==> src/rtl/mips_pkg.sv <==
// Shared MIPS core definitions: datapath width and the divider FSM state encoding.
package mips_pkg;

  localparam int WORD_W = 32;

  typedef enum logic [1:0] {
    IDLE = 2'd0,
    RUN  = 2'd1,
    FIX  = 2'd2,
    DONE = 2'd3
  } div_state_t;

endpackage

==> src/rtl/div_step.sv <==
// One restoring-division iteration: shift in the next dividend bit, trial-subtract the divisor.
// Purely combinational; the caller registers the new partial remainder.
module div_step #(
  parameter int W = 32
) (
  input  logic [W:0]   rem_i,
  input  logic         bit_i,
  input  logic [W-1:0] dsr_i,
  output logic [W:0]   rem_o,
  output logic         q_o
);

  logic [W+1:0] shifted;
  logic [W+1:0] trial;

  // One extra bit above the W+1 partial remainder so the trial sign is never lost.
  assign shifted = {rem_i, bit_i};
  assign trial   = shifted - {2'b00, dsr_i};
  assign q_o     = ~trial[W+1];
  assign rem_o   = q_o ? trial[W:0] : shifted[W:0];

endmodule

==> src/rtl/seq_divider.sv <==
// Iterative radix-2 restoring divider for DIV/DIVU: one quotient bit per cycle,
// magnitudes divided unsigned with a sign fix-up cycle, start/busy/done handshake.
module seq_divider
  import mips_pkg::*;
#(
  parameter int W = WORD_W
) (
  input  logic         clk,
  input  logic         reset,
  input  logic         start,
  input  logic         is_signed,
  input  logic [W-1:0] dividend,
  input  logic [W-1:0] divisor,
  output logic         busy,
  output logic         done,
  output logic [W-1:0] quotient,
  output logic [W-1:0] remainder,
  output logic         div_by_zero
);

  localparam int CW = $clog2(W);
  localparam logic [CW-1:0] LAST = CW'(W - 1);

  div_state_t    state_q, state_d;
  logic [CW-1:0] cnt_q;
  logic [W:0]    rem_q;
  logic [W-1:0]  dvd_q;
  logic [W-1:0]  dsr_q;
  logic          q_neg_q, r_neg_q, dbz_q;
  logic [W-1:0]  quo_q, rmd_q;
  logic          dbz_out_q;

  logic          a_neg, b_neg;
  logic [W-1:0]  a_mag, b_mag;
  logic [W:0]    step_rem;
  logic          step_q;

  assign a_neg = is_signed & dividend[W-1];
  assign b_neg = is_signed & divisor[W-1];
  assign a_mag = a_neg ? -dividend : dividend;
  assign b_mag = b_neg ? -divisor  : divisor;

  // dvd_q doubles as the quotient: dividend bits shift out the top as quotient bits enter the bottom.
  div_step #(.W(W)) u_step (
    .rem_i (rem_q),
    .bit_i (dvd_q[W-1]),
    .dsr_i (dsr_q),
    .rem_o (step_rem),
    .q_o   (step_q)
  );

  always_comb begin
    state_d = state_q;
    unique case (state_q)
      IDLE:    if (start) state_d = RUN;
      RUN:     if (cnt_q == LAST) state_d = FIX;
      FIX:     state_d = DONE;
      DONE:    state_d = IDLE;
      default: state_d = IDLE;
    endcase
  end

  always_ff @(posedge clk) begin
    if (reset) begin
      state_q   <= IDLE;
      cnt_q     <= '0;
      rem_q     <= '0;
      dvd_q     <= '0;
      dsr_q     <= '0;
      q_neg_q   <= 1'b0;
      r_neg_q   <= 1'b0;
      dbz_q     <= 1'b0;
      quo_q     <= '0;
      rmd_q     <= '0;
      dbz_out_q <= 1'b0;
    end else begin
      state_q <= state_d;
      unique case (state_q)
        IDLE: begin
          if (start) begin
            cnt_q     <= '0;
            rem_q     <= '0;
            dvd_q     <= a_mag;
            dsr_q     <= b_mag;
            q_neg_q   <= a_neg ^ b_neg;
            r_neg_q   <= a_neg;
            dbz_q     <= (divisor == '0);
            dbz_out_q <= 1'b0;
          end
        end
        RUN: begin
          rem_q <= step_rem;
          dvd_q <= {dvd_q[W-2:0], step_q};
          cnt_q <= cnt_q + CW'(1);
        end
        FIX: begin
          // With a zero divisor the remainder path already yields the original dividend after sign fix-up.
          quo_q     <= dbz_q ? '1 : (q_neg_q ? -dvd_q : dvd_q);
          rmd_q     <= r_neg_q ? -rem_q[W-1:0] : rem_q[W-1:0];
          dbz_out_q <= dbz_q;
        end
        default: ;
      endcase
    end
  end

  assign busy        = (state_q == RUN) || (state_q == FIX);
  assign done        = (state_q == DONE);
  assign quotient    = quo_q;
  assign remainder   = rmd_q;
  assign div_by_zero = dbz_out_q;

endmodule
==> config.mk <==
export PLATFORM = ihp-sg13g2
export DESIGN_NAME = seq_divider
export DESIGN_NICKNAME = d
export VERILOG_FILES = /design/src/rtl/mips_pkg.sv /design/src/rtl/div_step.sv /design/src/rtl/seq_divider.sv
export SDC_FILE = /design/constraint.sdc
export NUM_CORES = 1
export LEC_CHECK = 0
export BUFFER_PORTS_ARGS = -buffer_cell sg13g2_buf_4
export CELL_PAD_IN_SITES_DETAIL_PLACEMENT = 1
export CELL_PAD_IN_SITES_GLOBAL_PLACEMENT = 1
export CORE_ASPECT_RATIO = 1.4
export CORE_MARGIN = 20
export CORE_UTILIZATION = 51
export CTS_BUF_LIST = sg13g2_buf_4
export DETAILED_ROUTE_END_ITERATION = 6
export PLACE_DENSITY = 0.88
export SETUP_SLACK_MARGIN = 0.02
export SLEW_MARGIN = 20
export SYNTH_ARGS = -nofsm -noshare
export SYNTH_HDL_FRONTEND = slang
export SYNTH_SLANG_ARGS = --single-unit
==> constraint.sdc <==
create_clock -name clk -period 4.4 [get_ports clk]
set_input_delay 0.88 -clock clk [delete_from_list [all_inputs] [get_ports clk]]
set_output_delay 0.88 -clock clk [all_outputs]
set_load 0.005 [all_outputs]
==> impl_results.md <==
- Status: finished, violations left
- Violated checks: fanout limit
- Grt ovf: 0
- Final Hold Viols: 0
- Final min period: 3.186 ns
- Clock Sinks: 172
- Beginning of the critical path: rem_q[0]$_SDFFE_PP0P_
- Crit path max fanout: 8
- GRT Total Usage: 0.1116
- Maximum VDD drop: 0.002701 V
- Worst-margin pin slew: 0.5637 ns
- Setup TNS: 0 ns
- Critical-path cell list: buf_1 > nand2b_1 > a221oi_1 > o21ai_1 > a21oi_1 > o21ai_1 > a221oi_1 > a21o_1 > a21oi_1 > o21ai_1 > buf_1 > buf_1 > a221oi_1 > xnor2_1 > o21ai_1
- Initial antenna violation count: 0
- Sequential share of power: 0.617
- Combinational share of power: 0.165
- Skew-Pair Late Insertion Delay: 0.41 ns
- Switching share of power: 0.2255
- Placed Cells incl. Taps: 1799
- Worst r2r src: rem_q[0]$_SDFFE_PP0P_
- Worst path max stage delay: 0.35 ns
- Starting DRT DRC Count: 595
- DRT Pass-1 Iters: 5
- Post-CTS setup-driven buffer insertion count: 0
- Mean area per synthesized cell: 13.93 µm²
- Crit start category: flop
- Area grow syn2layout: 16.97%
- Distinct cells, synth: 30
- CP max stage cell: a221oi_1
- Fin. max-slew vios: 0
- Critical Path Most Common Cell: o21ai_1
- Average vias per placed instance: 6.077
- # hold bufs at CTS: 0
- Setup Slack @ Placement: 1.048 ns
- CP Class: reg2reg
- H-tree levels: 5
- Detailed-placement wirelength estimate: 40880 µm
- Finish-stage setup viols: 0
- Number of global-route vias before repair: 11340
- DRC viols: 0
- Max-fanout violation count: 1
- # port buffers: 134
- Bufs on Longest Clock Path: 3
- Internal power of the cells: 0.002929 W
- ANT cells: 0
- Initial Util: 0.5192
- Core area: 41040 µm²
- Core Rows: 63
- Clock power frac: 0.218
- Die height: 281.8 µm
- Filler instances: 2906
- Final Util: 0.6073
- CTS tree: done
- Post-Layout Cell Count: 1860
- Clock skew: 0.02172 ns
- Fraction of layout cells with a size suffix above 1: 0.1016
- Hold slack: 0.3106 ns
- Most common cell after layout, fill and taps aside: nor2_1
- Io pins: 135
- Final WL: 50680 µm
- CP arrival: 3.45 ns
- CTS Buf Count: 49
- Post-synth top area share: 0.3955
- HP Start: remainder[14]$_SDFFE_PP0P_
- Yosys reg bits: 172
- Unrepaired setup endpoints after global routing: false
- Global-route wire length before repair: 78540 µm
- Worst setup EP type: flop
- Buf+Inv Stages, Crit Path: 3
- Max-cap violations: 0
- Tap cells: 0
- Period utilisation layout: 0.7242
- Top cells by area, synth: dfrbpq_1, xnor2_1, o21ai_1
- Nets: 1918
- Routed length per placed instance: 27.25 µm
- Root Buffer: buf_4
- Die width: 212.7 µm
- Critical path data required time: 4.66 ns
- Fmax: 0.3138 GHz
- Commonest non-fill, non-tap cells in the layout: nor2_1, buf_4, dfrbpq_1, tiehi, o21ai_1
- Post-synth top area cell: dfrbpq_1
- Ys Warns: 1
- Total number of vias: 11300
- Post-CTS sizing: 0
- Routability cong.: 0.5375
- Leakage power: 928.6 nW
- Final ANT Viol Nets: 0
- Die Footprint: 59960 µm²
- Setup ws final: 1.214 ns
- Slew headroom: 0.7752
- Delay-heaviest family, CP: compound AO/OA/AOI/OAI gates
- Syn Inst Count: 1529
- PD cells: 151.8 nW/µm²
- Worst hold path type: reg2reg
- Largest net degree at the start of global routing: 17
- NetSw: 0.0008533 W
- Clock slew at reported path FFs: 0.04 ns
- Register area share after synthesis: 0.3955
- Area of the mapped netlist: 21310 µm²
worst paths after layout:
| check | to | slack, ns | cells past startpoint |
|---|---|---|---|
| min | remainder[14]$_SDFFE_PP0P_ | 0.31 | 2 |
| max | rem_q[12]$_SDFFE_PP0P_ | 1.21 | 15 |
| min reg2reg | remainder[14]$_SDFFE_PP0P_ | 0.31 | 2 |
| max reg2reg | rem_q[12]$_SDFFE_PP0P_ | 1.21 | 15 |
through the flow:
stage / instance area (µm²) / total power (W)
after detailed placement: 24150 / 0.002975
after global routing: 24920 / 0.003932
final: 24920 / 0.003783
after global placement: 24150 / 0.002951
after CTS: 24920 / 0.003788
after floorplan: 22550 / 0.002731
Yosys cell counts, drive strengths merged:
cell type	count
o21ai	152
nand3	31
nand2b	40
dfrbpq	172
nor4	21
and4	5
a21oi	117
and3	3
buf	142
and2	11
xnor2	120
nor3	75
nand2	144
a221oi	35
nor2b	40
a22oi	41
inv	62
or4	8
nand3b	6
or3	7
xor2	58
nand4	15
or2	20
tiehi	1
nor2	185
a21o	18
state kept, by name, indices dropped and copies added, names as in the netlist:
name / cells
remainder: 32
dvd_q: 32
rem_q: 33
dbz_q: 1
r_neg_q: 1
q_neg_q: 1
dsr_q: 32
div_by_zero: 1
cnt_q: 5
quotient: 32
state_q: 2
cells by family after synthesis:
group | share of synthesized area
XOR/XNOR | 0.1213
flip-flops | 0.3955
other | 0.0003407
buffers and inverters | 0.06856
AO/OA/AOI/OAI | 0.1700
AND/OR/NAND/NOR | 0.2443
worst reg2reg max path, stage delays in order, from the launching register on:
cell and delay (ns):
dfrbpq_1 0.19, buf_1 0.16, nand2b_1 0.11, a221oi_1 0.23
o21ai_1 0.20, a21oi_1 0.28, o21ai_1 0.18, a221oi_1 0.35
a21o_1 0.18, a21oi_1 0.09, o21ai_1 0.35, buf_1 0.22
buf_1 0.19, a221oi_1 0.12, xnor2_1 0.13, o21ai_1 0.09
metal layers:
metal   vias up  routed length [µm]  GRT usage
Metal1     5768                   -          -
Metal2     5235               29730     0.3155
Metal3      300               18870     0.1461
Metal4        0                2077   0.003355
Metal5        -                   0          0
layout make-up:
type	count	area, µm²	share of cell area
Inverter	62	337.5	0.01354
Clock inverter	12	65.32	0.002621
Tie cell	172	1248	0.05009
Multi-Input combinational cell	1152	11410	0.4579
Timing Repair Buffer	241	2722	0.1092
Clock buffer	49	711.2	0.02854
Sequential cell	172	8426	0.3381
power groups by stage:
| stage | logic, W | registers, W | clock network (W) |
|---|---|---|---|
| global placement | 0.000596 | 0.00235 | 0 |
| CTS | 0.000622 | 0.00233 | 0.000834 |
| floorplan | 0.000417 | 0.00231 | 0 |
| global route | 0.000693 | 0.00234 | 0.000899 |
| detailed placement | 0.000617 | 0.00236 | 0 |
| finish | 0.000625 | 0.00233 | 0.000825 |
(Power assumes the default switching activity.)
